**src/rtl/game_turn_controller.sv**
```systemverilog
// Two-player turn/scoring controller: tracks whose turn it is, hit counts and
// the per-turn timer, and emits a status code plus a one-cycle write strobe.
module game_turn_controller #(
  parameter int HITS_TO_WIN = 5,
  parameter int TURN_TICKS  = 30,
  parameter int ERR_TICKS   = 2
) (
  input  logic       clk,
  input  logic       rst,
  input  logic       tick,
  input  logic       restart,
  input  logic       move_valid,
  input  logic       move_ok,
  input  logic       hit,
  output logic       write_en,
  output logic [7:0] new_state,
  output logic       turn,
  output logic [3:0] p1_hits,
  output logic [3:0] p2_hits,
  output logic [5:0] time_left,
  output logic       game_over
);

  typedef enum logic [1:0] {
    ST_TURN_P1,
    ST_TURN_P2,
    ST_ERROR,
    ST_GAME_OVER
  } state_t;

  localparam logic [3:0] WIN_COUNT  = 4'(HITS_TO_WIN);
  localparam logic [5:0] TURN_LOAD  = 6'(TURN_TICKS);
  localparam logic [3:0] ERR_LAST   = 4'(ERR_TICKS - 1);

  state_t     state, state_nxt;
  logic [3:0] err_cnt, err_nxt;
  logic       turn_nxt;
  logic [3:0] p1_nxt, p2_nxt;
  logic [5:0] time_nxt;
  logic [7:0] code_nxt;
  logic       we_nxt;
  logic       over_nxt;
  logic [3:0] mover_hits, mover_inc;

  assign mover_hits = turn ? p2_hits : p1_hits;
  // Saturate rather than wrap, even though a legal HITS_TO_WIN never gets here.
  assign mover_inc  = (mover_hits == 4'hF) ? 4'hF : mover_hits + 4'd1;

  // NOTE: sequential state uses non-blocking assignments so every flop samples
  // the pre-edge values; blocking here would create order-dependent races.
  always_ff @(posedge clk or negedge rst) begin
    if (!rst) begin
      state     <= ST_TURN_P1;
      turn      <= 1'b0;
      p1_hits   <= '0;
      p2_hits   <= '0;
      time_left <= TURN_LOAD;
      err_cnt   <= '0;
      new_state <= 8'h00;
      write_en  <= 1'b0;
      game_over <= 1'b0;
    end else begin
      state     <= state_nxt;
      turn      <= turn_nxt;
      p1_hits   <= p1_nxt;
      p2_hits   <= p2_nxt;
      time_left <= time_nxt;
      err_cnt   <= err_nxt;
      new_state <= code_nxt;
      write_en  <= we_nxt;
      game_over <= over_nxt;
    end
  end

  // NOTE: every combinational output is given a default first so no path
  // through the case statement can leave it unassigned and infer a latch.
  always_comb begin
    state_nxt = state;
    if (restart) begin
      state_nxt = ST_TURN_P1;
    end else begin
      case (state)
        ST_TURN_P1, ST_TURN_P2: begin
          if (move_valid) begin
            if (!move_ok)
              state_nxt = ST_ERROR;
            else if (hit && mover_inc == WIN_COUNT)
              state_nxt = ST_GAME_OVER;
            else
              state_nxt = turn ? ST_TURN_P1 : ST_TURN_P2;
          end else if (tick && time_left == 6'd1) begin
            state_nxt = turn ? ST_TURN_P1 : ST_TURN_P2;
          end
        end
        ST_ERROR: begin
          if (tick && err_cnt == ERR_LAST)
            state_nxt = turn ? ST_TURN_P2 : ST_TURN_P1;
        end
        default: state_nxt = state;
      endcase
    end
  end

  always_comb begin
    turn_nxt = turn;
    p1_nxt   = p1_hits;
    p2_nxt   = p2_hits;
    time_nxt = time_left;
    err_nxt  = err_cnt;
    if (restart) begin
      turn_nxt = 1'b0;
      p1_nxt   = '0;
      p2_nxt   = '0;
      time_nxt = TURN_LOAD;
      err_nxt  = '0;
    end else begin
      case (state)
        ST_TURN_P1, ST_TURN_P2: begin
          // A move in the same cycle as a tick takes precedence; the tick is lost.
          if (move_valid) begin
            if (move_ok) begin
              if (hit) begin
                if (turn) p2_nxt = mover_inc;
                else      p1_nxt = mover_inc;
              end
              if (state_nxt != ST_GAME_OVER) begin
                turn_nxt = ~turn;
                time_nxt = TURN_LOAD;
              end
            end else begin
              err_nxt = '0;
            end
          end else if (tick) begin
            if (time_left == 6'd1) begin
              turn_nxt = ~turn;
              time_nxt = TURN_LOAD;
            end else begin
              time_nxt = time_left - 6'd1;
            end
          end
        end
        ST_ERROR: begin
          if (tick) begin
            if (err_cnt == ERR_LAST) begin
              time_nxt = TURN_LOAD;
              err_nxt  = '0;
            end else begin
              err_nxt = err_cnt + 4'd1;
            end
          end
        end
        default: ;
      endcase
    end

    case (state_nxt)
      ST_TURN_P1:   code_nxt = 8'h00;
      ST_TURN_P2:   code_nxt = 8'h01;
      ST_ERROR:     code_nxt = {7'b1000000, turn_nxt};
      default:      code_nxt = {7'b0100000, turn_nxt};
    endcase
    // Restart always rewrites 0x00 even if the register already holds it.
    we_nxt   = restart || (code_nxt != new_state);
    over_nxt = (state_nxt == ST_GAME_OVER);
  end

endmodule

```
**config.mk**
```make
export PLATFORM = ihp-sg13g2
export DESIGN_NAME = game_turn_controller
export DESIGN_NICKNAME = d
export VERILOG_FILES = /design/src/rtl/game_turn_controller.sv
export SDC_FILE = /design/constraint.sdc
export NUM_CORES = 1
export LEC_CHECK = 0
export ABC_AREA = 1
export BUFFER_PORTS_ARGS = -buffer_cell sg13g2_buf_2
export CAP_MARGIN = 20
export CORE_MARGIN = 35
export CORE_UTILIZATION = 55
export DETAILED_ROUTE_END_ITERATION = 6
export PLACE_DENSITY_LB_ADDON = 0.08
export SYNTH_ARGS = -nofsm -noshare
export SYNTH_HDL_FRONTEND = slang
export SYNTH_SLANG_ARGS = --single-unit
```
**constraint.sdc**
```tcl
create_clock -name clk -period 1.86 [get_ports clk]
set_input_delay 0.465 -clock clk [delete_from_list [all_inputs] [get_ports clk]]
set_output_delay 0.465 -clock clk [all_outputs]
set_load 0.03 [all_outputs]
```
Yosys cells after proc, flatten, opt, wreduce, memory -nomap -nowiden
Index checks and enable logic that the tools add are counted.

operators by class
  $add $sub $neg = 3
  equal/unequal tests = 19
  mux-type cells = 46
  bitwise logic cells = 1
  reductions and logical operators = 17

operators by type and width
  cell                                                 count
  2-to-1 mux 4 bit                                     19
  2-to-1 mux 6 bit                                     8
  case mux 8 bit (3 select lines)                      1
  2-to-1 mux 2 bit                                     6
  inequality test 3 bit, second input constant         4
  inequality test 4 bit, second input constant         3
  case mux 6 bit (2 select lines)                      1
  AND reduction 5 bit                                  2
  nonzero test 2 bit                                   5
  2-to-1 mux 1 bit                                     9
  adder 4 x 1 -> 4 bit, second input constant          2
  inequality test 8 bit                                1
  case mux 4 bit (2 select lines)                      1
  equality test 2 bit, second input constant           3
  equality test 6 x 1 -> 1 bit, second input constant  1
  AND reduction 6 bit                                  1
  subtractor 6 x 1 -> 6 bit, second input constant     1
  equality test 2 x 1 -> 1 bit, second input constant  2
  equality test 4 x 1 -> 1 bit, second input constant  1
  equality test 4 x 3 -> 1 bit, second input constant  1
  equality test 4 bit, second input constant           1
  logical NOT 2 bit                                    2
  inequality test 2 bit, second input constant         2
  case mux 2 bit (2 select lines)                      1
  6 further kinds                                      8

word-level totals
  flip-flop bits (word level) = 31

Depth between registers and ports, before layout
Gate-level depths: netlist of run 1.

  word-level depth = 19
  depth in mapped cells = 19
  mapped depth without buffers = 18

Worst setup path before layout of run 1
OpenSTA, ideal clock, no wires.

  path kind = in2reg
  start point = input port restart
  end point = register write_en
  setup time = 126 ps
  arrival time = 1392 ps
  required time = 1734 ps
  setup slack = 343 ps
  stages = 13
  path buffers = 1
  path through = buf_2 nor3_1 nand3_1 nand2_1 inv_2 o21ai_1 nand3_1 nand2_1 nand2_2 nand2_1 nand3_1 nand3_1 nand3_1

on the way
  word-level cells in the longest chain between the ends = 10

ends and longest elaborated chain
  what                               RTL line  source
  start, declared                    11        input logic restart,
  2-to-1 mux 2 bit *                 79        if (restart) begin
  net state_nxt[1]                   35        state_t state, state_nxt;
  inequality test 2 bit              126       if (state_nxt != ST_GAME_OVER) begin
  2-to-1 mux 1 bit                   126
  2-to-1 mux 1 bit                   121       if (move_ok) begin
  2-to-1 mux 1 bit                   120       if (move_valid) begin
  2-to-1 mux 1 bit                   117       case (state)
  2-to-1 mux 1 bit                   110       if (restart) begin
  case mux 8 bit (3 select lines) *  156       case (state_nxt)
  inequality test 8 bit *            163       we_nxt = restart || (code_nxt != new_state);
  logical OR 1 bit *                 163
  net we_nxt                         41        logic we_nxt;
  end signal, assigned               70        write_en <= we_nxt;
  end, declared                      15        output logic write_en,

Mark *: on every way through the listed nets, which the timed path passes. The rest lies on a longest branch.
A chain may end at the register's enable or synchronous reset.

Worst setup path in the final report of run 1
  start point = register turn
  end point = register time_left[5]

on the way
  word-level cells in the longest chain between the ends = 13

ends and longest elaborated chain
  what                                                                RTL line  source
  start, declared                                                     17        output logic turn,
  start signal, assigned                                              64        turn <= turn_nxt;
  2-to-1 mux 4 bit                                                    45        assign mover_hits = turn ? p2_hits : p1_hits;
  adder 4 x 1 -> 4 bit / equality test 4 bit (equally long branches)  47        assign mover_inc = (mover_hits == 4'hF) ? 4'hF : mover_hits + 4'd1;
  2-to-1 mux 4 bit                                                    47
  equality test 4 x 3 -> 1 bit                                        87        else if (hit && mover_inc == WIN_COUNT)
  logical AND 1 bit                                                   87
  2-to-1 mux 2 bit                                                    87
  2-to-1 mux 2 bit                                                    85        if (!move_ok)
  2-to-1 mux 2 bit                                                    84        if (move_valid) begin
  case mux 2 bit (2 select lines) *                                   82        case (state)
  2-to-1 mux 2 bit *                                                  79
  inequality test 2 bit *                                             126
  inequality test 4 bit (no line) *                                   n/a
  AND reduction 6 bit (no line) *                                     n/a
  end signal, assigned                                                67        time_left <= time_nxt;
  end, declared                                                       20        output logic [5:0] time_left,

Mark *: on every way between the ends. The rest lies on a longest branch, timed or not.

==> results.tsv, run 1 <==
metric	value	unit
place_hpwl	4.36	mm
clock-sinks	25	
num_rows	17	
cts.clk_slew.worst_paths	0.05	ns
synth.top_cell.area_share	45.3	%
clk_latency	0.20	ns
hp-start	err_cnt[2]	
grt_pass1_wl	8.04	mm
drt_pass1_iterations	4	
setup_viol_count_final	0	
cts.path.max_buffers	2	
outcome	completed	
synth_common_cells	inv_1, nand2_1, dfrbpq_1	
min_to	err_cnt[2]	
maxCapViolations	0	
initial_utilization	60.4	%
cpPeakStageDelay	0.30	ns
num_io_pins	32	
crit_fanout	8	
cts_setup_buffers	0	
diodes	0	
multi_input_area	1150	um2
num-fill-cells	244	
synthFlopType	dfrbpq_1	
nets	237	
relSlewSlack	91.4	%
drv_slew	0	
dr_total_vias	1294	
synth_most_common_cell	inv_1	
die_y	140	um
ys_ff_latch	25	
drive_gt1_share	21.6	%
areaGrowthSynthToFinish	10.8	%
cts_hold_buf	0	
setup_tns	0	ns
antenna_found_initial	0	
grt_setup_unrepaired	false	
netSwitchingFraction	30.3	%
whs_path_depth	2	
drt-vias-per-instance	5.60	
worst_slew_pin_slew	0.216	ns
ant_nets	0	
p_per_area	560	nW/um2
arrival	1.71	ns
die_w	140	um
hold_viol	0	
ff_latch_area	1220	um2
grt.total_usage	3.64	%
syn_area	2700	um2
grt_pass1_vias	1268	
slowest_stage	dfrbpq_1	
path_cells	buf_1 > nand2_2 > nand2_2 > nor3_2 > nand3_1 > nand2_1 > inv_2 > nand2_1 > inv_2 > nand2b_1 > nor2_2 > nand3_1 > nor2_1 > xnor2_1 > a21oi_1	
drt-initial-drc-count	79	
grt_max_degree	9	
reg2reg_depth	15	
start_kind	register	
crit_required	1.93	ns
htreeDepth	2	
rr_startpoint	turn	
synth_cells	196	
p_int	1.17	mW
fin_crit_sh	87.7	%
fin_skew	0.00565	ns
core	4470	um2
synth_cell_types	24	
synth_area_per_cell	13.8	um2
finalCriticalPeriod	1.63	ns
port_buffers	26	
power.leakage	103	nW
p_sw	508	uW
grt.overflow.total	0	
ir_drop	9220	uV
drc	0	
drv_fanout	0	
cts_buffers	5	
r2r_setup_slack	0.23	ns
power.share.clock	13.1	%
cts_tree	built	
routed_wl	5.13	mm
timing.rr.end	time_left[5]	
routabilityCongestion	0.513	
pwr-share-comb	29.9	%
path_class	reg2reg	
ctsResizeCount	0	
synthTopCellsByArea	dfrbpq_1, nand2_1, inv_1, a21oi_1, nand2_2	
yosys.area.top_type	dfrbpq_1	
yosysSeqAreaShare	45.3	%
taps	0	
hold_path.class	reg2reg	
crit_path_end_kind	register	
wl_per_cell	22.2	um
placed_area	2900	um2
cts-root-buf	buf_4	
p_seq_share	57.0	%
clock.fmax	0.613	GHz
fin_area	2990	um2
die-area	19600	um2
synth_warnings	1	
==> stage by stage <==
step / power (mW) / utilization [%] / setup WS [ns] / std cells / hold WS [ns]
floorplan: 1.32 / - / 0.343 / 200 / 0.288
global placement: 1.46 / 64.9 / 0.154 / 223 / 0.292
detailed placement: 1.48 / 64.9 / 0.100 / 223 / 0.303
CTS: 1.69 / 66.9 / 0.206 / 231 / 0.320
global route: 1.77 / 66.9 / 0.0213 / 231 / 0.339
finish: 1.68 / 66.9 / 0.228 / 231 / 0.319
==> routing by layer <==
layer / global-route usage (%) / up-vias / wire (um)
Metal5: 0 / - / 0
Metal4: 0 / 0 / 169
Metal3: 6.38 / 33 / 2390
Metal2: 8.36 / 561 / 2570
Metal1: - / 700 / -
==> flip-flops by register name, indices dropped and copies added, names as in the netlist <==
name	flops
time_left	6
err_cnt	4
p1_hits	4
p2_hits	4
new_state	3
state	2
turn	1
write_en	1
==> worst max path at each step <==
stage	startpoint	endpoint	slack [ns]	cells past startpoint
after floorplan	restart	write_en	0.34	13
after global placement	move_valid	write_en	0.15	12
after global routing	turn	time_left[5]	0.02	15
final	turn	time_left[5]	0.23	15
after CTS	turn	time_left[5]	0.21	15
after detailed placement	move_valid	write_en	0.10	12
==> final cells by class <==
| class | count | area share, % |
|---|---|---|
| clock buffer | 5 | 2.42 |
| clock inverter | 3 | 0.545 |
| inverter | 39 | 7.27 |
| multi-input combinational | 123 | 38.5 |
| sequential | 25 | 40.9 |
| tie | 5 | 1.21 |
| timing repair buffer | 31 | 9.09 |
==> power groups by stage <==
stage / Combinational, mW / Clock, mW / Sequential [mW]
after global placement: 0.496 / 0 / 0.965
after detailed placement: 0.506 / 0 / 0.969
after global routing: 0.558 / 0.244 / 0.969
after CTS: 0.509 / 0.225 / 0.958
after floorplan: 0.302 / 0 / 1.02
final: 0.501 / 0.219 / 0.956
==> critical path: cells and delay by family, from the launching register on <==
kind	cells	cell delay [ns]
AO/OA/AOI/OAI	1	0.07
XOR/XNOR	1	0.08
buffers and inverters	3	0.27
flip-flops	1	0.30
AND/OR/NAND/NOR	10	0.79
==> placed cells by master (no fill, tap or decap) <==
master / netlist / routed
inv_1: 36 / 39
nand2_1: 30 / 30
buf_2: 1 / 26
dfrbpq_1: 25 / 25
a21oi_1: 21 / 21
nor2_1: 14 / 14
nand2_2: 10 / 10
o21ai_1: 10 / 10
nand3_1: 9 / 9
nor3_1: 7 / 7
mux2_1: 5 / 5
tielo: 1 / 5
buf_4: 0 / 5
buf_1: 6 / 5
inv_2: 3 / 3
nor2b_1: 3 / 3
nor3_2: 2 / 2
nor2_2: 2 / 2
nand2b_1: 2 / 2
nand4_1: 2 / 2
xnor2_1: 2 / 2
a22oi_1: 2 / 2
a21oi_2: 1 / 1
nor4_2: 1 / 1
==> cells by family (layout without fill, tap and decap cells) <==
group / after synthesis / in the layout / synth area share (%)
mux: 5 / 5 / 3.36
buf+inv: 47 / 78 / 11.7
compound gates: 34 / 34 / 11.8
simple gates: 82 / 82 / 26.5
other cells: 1 / 5 / 0.269
xor+xnor: 2 / 2 / 1.07
flops: 25 / 25 / 45.3
Note: power is estimated with default switching activity, not from simulation.
==> inputs of run 2 (changes only) <==
--- a/config.mk
+++ b/config.mk
@@ -5,7 +5,6 @@
 export SDC_FILE = /design/constraint.sdc
 export NUM_CORES = 1
 export LEC_CHECK = 0
-export ABC_AREA = 1
 export BUFFER_PORTS_ARGS = -buffer_cell sg13g2_buf_2
 export CAP_MARGIN = 20
 export CORE_MARGIN = 35
==> results.tsv, run 2 <==
metric	value	unit
slowest_stage	nand4_1	
drc	0	
layout.cells.most_common	buf_2	
dr_wl_metal4	175	um
syn_area	2940	um2
cts.path.max_buffers	2	
placed_area	3130	um2
fin_area	3220	um2
die-area	20500	um2
path_cells	buf_1 > nor4_1 > a21o_1 > a22oi_1 > nand4_1 > or3_1 > o21ai_1	
ff_latch_area	1220	um2
synth_cells	199	
crit_required	1.93	ns
clk_latency	0.19	ns
metal4_usage	0	%
power.share.clock	19.1	%
grt.overflow.total	0	
cts_hold_buf	0	
busiest_layer	Metal2	
yosysSeqAreaShare	41.6	%
cts_setup_buffers	0	
drt-initial-drc-count	84	
drt_pass1_iterations	4	
crit_fanout	8	
ctsResizeCount	0	
routed_wl	6.05	mm
grt.total_usage	4.10	%
drv_fanout	0	
crit_path_end_kind	register	
clock-sinks	25	
synth_warnings	1	
hold_path.class	reg2reg	
cpPeakStageDelay	0.32	ns
p_sw	241	uW
ir_drop	3050	uV
maxCapViolations	0	
instances_no_fill	235	
antenna_found_initial	0	
grt_pass1_wl	9.45	mm
path_class	reg2reg	
metal2_length	2.91	mm
synthTopCellsByArea	dfrbpq_1, o21ai_1, mux2_1, a221oi_1, nor2_1	
top_register	time_left	
fin_crit_sh	81.8	%
p_per_area	362	nW/um2
routabilityCongestion	0.523	
taps	0	
num_io_pins	32	
finalCriticalPeriod	1.52	ns
p_seq_share	66.1	%
dr_total_vias	1500	
power.leakage	124	nW
place_hpwl	4.83	mm
num-fill-cells	256	
outcome	completed	
ys_ff_latch	25	
synth.top_cell.area_share	41.6	%
cts-root-buf	buf_4	
nets	241	
synth_common_cells	dfrbpq_1, o21ai_1, nor2_1	
synth_cell_types	31	
drv_slew	0	
diodes	0	
ant_nets	0	
setup_tns	0	ns
synthFlopType	dfrbpq_1	
netSwitchingFraction	20.7	%
final_cell_mix	buf_2, dfrbpq_1, o21ai_1	
cts_buffers	5	
multi_input_area	1480	um2
port_buffers	26	
gr-usage-metal3	7.28	%
cts.clk_slew.worst_paths	0.05	ns
arrival	1.59	ns
grt_setup_unrepaired	false	
largest_register_ffs	6	
hold_viol	0	
cts_tree	built	
start_kind	register	
die_w	143	um
grt_pass1_vias	1506	
worst_slew_pin_slew	0.396	ns
fin_util	64.8	%
htreeDepth	2	
die_y	143	um
drt-vias-per-instance	6.38	
hold_ws	0.306	ns
core	4960	um2
use_metal2	9.31	%
yosys.area.top_type	dfrbpq_1	
clock.fmax	0.657	GHz
areaGrowthSynthToFinish	9.25	%
relSlewSlack	84.2	%
initial_utilization	59.3	%
fin_skew	0.00412	ns
p_int	924	uW
wl_per_cell	25.8	um
wl_metal3	2.95	mm
grt_max_degree	9	
path_buf_inv	1	
num_rows	18	
setup_viol_count_final	0	
synth_most_common_cell	dfrbpq_1	
placedCellCount	227	
pwr-share-comb	14.7	%
synth_area_per_cell	14.8	um2
crit_family	simple AND/OR/NAND/NOR gates	
drive_gt1_share	16.6	%
## run 2: cell types whose count changed in the layout (fill, tap and decap cells not counted), sizes merged, moves of 7 or more
cell	previous run	this run
a21oi	22	7
a221oi	0	9
and2	0	13
inv	42	17
nand2	40	16
nor2b	3	14
nor3	9	2
o21ai	10	24
## run 2: area by class of cell
class	instances	share of cell area (%)
clock buffer	5	2.26
clock inverter	3	0.508
inverter	14	2.43
multi-input combinational	148	46.1
sequential	25	38.1
tie	5	1.13
timing repair buffer	35	9.48
## run 2: per-stage QoR
stage                     worst slack [ns]  power [mW]
final                                0.338        1.16
after floorplan                      0.480       0.912
after global routing                 0.256        1.21
after CTS                            0.366        1.17
after detailed placement             0.219       0.950
after global placement               0.296       0.947
## run 2: power groups by stage
stage / registers [mW] / logic (mW) / clock network [mW]
after global placement: 0.780 / 0.168 / 0
after detailed placement: 0.780 / 0.170 / 0
final: 0.770 / 0.172 / 0.223
after global routing: 0.772 / 0.186 / 0.250
after floorplan: 0.790 / 0.121 / 0
after CTS: 0.770 / 0.171 / 0.228
## run 2: worst reg2reg max path, stage delays in order, from the launching register on
cell,delay [ns]
dfrbpq_1,0.27
buf_1,0.16
nor4_1,0.09
a21o_1,0.13
a22oi_1,0.12
nand4_1,0.32
or3_1,0.22
o21ai_1,0.08
## run 2: cell families (layout without fill, tap and decap cells)
| group | count (synthesis) | count (layout) | share of synthesized area (%) |
|---|---|---|---|
| flip-flops | 25 | 25 | 41.6 |
| AND/OR/NAND/NOR | 95 | 95 | 29.2 |
| multiplexers | 9 | 9 | 5.61 |
| buffers and inverters | 25 | 57 | 7.77 |
| AO/OA/AOI/OAI | 44 | 44 | 15.5 |
| other | 1 | 5 | 0.247 |
## run 2: final timing paths
check | from | endpoint | slack (ns) | depth (start not counted)
setup / recovery | turn | time_left[4] | 0.34 | 7
hold / removal | err_cnt[3] | err_cnt[3] | 0.31 | 1
setup reg to reg | turn | time_left[4] | 0.34 | 7
hold reg to reg | err_cnt[3] | err_cnt[3] | 0.31 | 1
max in group asynchronous | rst | turn | 0.94 | 3
min in group asynchronous | rst | err_cnt[1] | 0.51 | 1
## run 2: metal layers
layer | part of all wire [%] | vias to the layer above
Metal3 | 49 | 34
Metal5 | 0.33 | -
Metal1 | - | 768
Metal2 | 48 | 696
Metal4 | 2.9 | 2
==> inputs of run 3 (changes only) <==
==> constraint.sdc (replaced) <==
create_clock -name clk -period 1.47 [get_ports clk]
set_input_delay 0.3675 -clock clk [delete_from_list [all_inputs] [get_ports clk]]
set_output_delay 0.3675 -clock clk [all_outputs]
set_load 0.03 [all_outputs]
==> results.tsv, run 3 (same netlist as run 2, synthesis figures left out) <==
metric	value	unit
outcome	completed	
cts-root-buf	buf_4	
place_hpwl	5.19	mm
htreeDepth	2	
initial_utilization	59.3	%
final_cell_mix	buf_2, dfrbpq_1, o21ai_1	
clk_latency	0.20	ns
crit_family	compound AO/OA/AOI/OAI gates	
core	4960	um2
crit_path_frequent_cell	o21ai_1	
die-area	20500	um2
grt.overflow.total	0	
ir_drop	2070	uV
r2r_setup_slack	0.09	ns
ctsResizeCount	0	
crit_fanout	7	
path_class	reg2reg	
start_kind	register	
nets	250	
drt_pass1_iterations	4	
num_io_pins	32	
grt_setup_unrepaired	false	
cts_buffers	5	
cpPeakStageDelay	0.26	ns
fin_util	66.0	%
layout.cells.most_common	buf_2	
placedCellCount	234	
maxCapViolations	0	
diodes	0	
drt-initial-drc-count	111	
relSlewSlack	85.3	%
reg2reg_depth	6	
hold_path.class	reg2reg	
routed_wl	6.42	mm
whs_path_depth	1	
fin_skew	0.000756	ns
antenna_found_initial	0	
path_cells	nor4_1 > a21o_1 > a22oi_1 > a21oi_1 > o21ai_1 > o21ai_1	
num_rows	18	
clock-sinks	25	
dr_total_vias	1581	
cp.depth	6	
metal2_length	3.09	mm
hold_viol	0	
power	1.49	mW
grt_pass1_wl	10.0	mm
cts.path.max_buffers	2	
p_per_area	454	nW/um2
setup_tns	0	ns
instances_no_fill	244	
cts_setup_buffers	0	
grt_pass1_vias	1589	
clock.fmax	0.723	GHz
routabilityCongestion	0.524	
worst_slew_pin_slew	0.368	ns
drc	0	
arrival	1.45	ns
wl_per_cell	26.3	um
areaGrowthSynthToFinish	11.4	%
grt_max_degree	9	
wl_metal3	3.00	mm
power.leakage	118	nW
largest_register_ffs	6	
path_buf_inv	0	
finalCriticalPeriod	1.38	ns
ant_nets	0	
cts.clk_slew.worst_paths	0.05	ns
cts_hold_buf	0	
port_buffers	26	
drv_slew	0	
cts_tree	built	
drt-vias-per-instance	6.48	
drive_gt1_share	15.6	%
num-fill-cells	268	
drv_fanout	0	
top_register	time_left	
grt.total_usage	4.37	%
die_w	143	um
crit_required	1.53	ns
dr_wl_metal4	338	um
slowest_stage	nor4_1	
setup_viol_count_final	0	
crit_path_end_kind	register	
taps	0	
fin_crit_sh	94.1	%
die_y	143	um
[run 3: layout make-up]
| type | instances | area, um2 | area share (%) |
|---|---|---|---|
| clock buffers | 5 | 72.6 | 2.21 |
| clock inverters | 3 | 16.3 | 0.498 |
| inverters | 14 | 78.0 | 2.38 |
| multi-input cells | 148 | 1480 | 45.2 |
| flip-flops and latches | 25 | 1220 | 37.4 |
| tie cells | 5 | 36.3 | 1.11 |
| repair buffers | 44 | 368 | 11.2 |
[run 3: worst reg2reg max path: stages (launching register included)]
cell      delay, ns
dfrbpq_1       0.25
nor4_1         0.26
a21o_1         0.16
a22oi_1        0.10
a21oi_1        0.26
o21ai_1        0.16
o21ai_1        0.07
[run 3: path summary, 6_finish.rpt]
| check | startpoint | end |
|---|---|---|
| max in group asynchronous | rst | p1_hits[1] |
| min in group asynchronous | rst | err_cnt[0] |
| setup reg to reg | turn | time_left[2] |
| hold / removal | err_cnt[3] | err_cnt[3] |
| hold reg to reg | err_cnt[3] | err_cnt[3] |
| setup / recovery | turn | time_left[2] |
[run 3: where the power goes]
group | switching [mW] | internal, mW
Combinational | 0.138 | 0.0879
Clock | 0.153 | 0.132
Sequential | 0.0233 | 0.955
[run 3: stage by stage]
step                hold slack, ns  cell area (um2)  worst slack, ns
finish                       0.298             3280           0.0861
CTS                          0.305             3260            0.111
global placement             0.288             3180           0.0591
global route                 0.319             3280          0.00622
floorplan                    0.272             2970            0.128
detailed placement           0.290             3180           0.0398
[run 3: routing by layer]
| layer | global-route usage, % | part of all wire [%] | vias up |
|---|---|---|---|
| Metal4 | 0.155 | 5.3 | 0 |
| Metal2 | 10.2 | 48 | 720 |
| Metal5 | 0 | 0 | - |
| Metal1 | - | - | 794 |
| Metal3 | 7.42 | 47 | 67 |
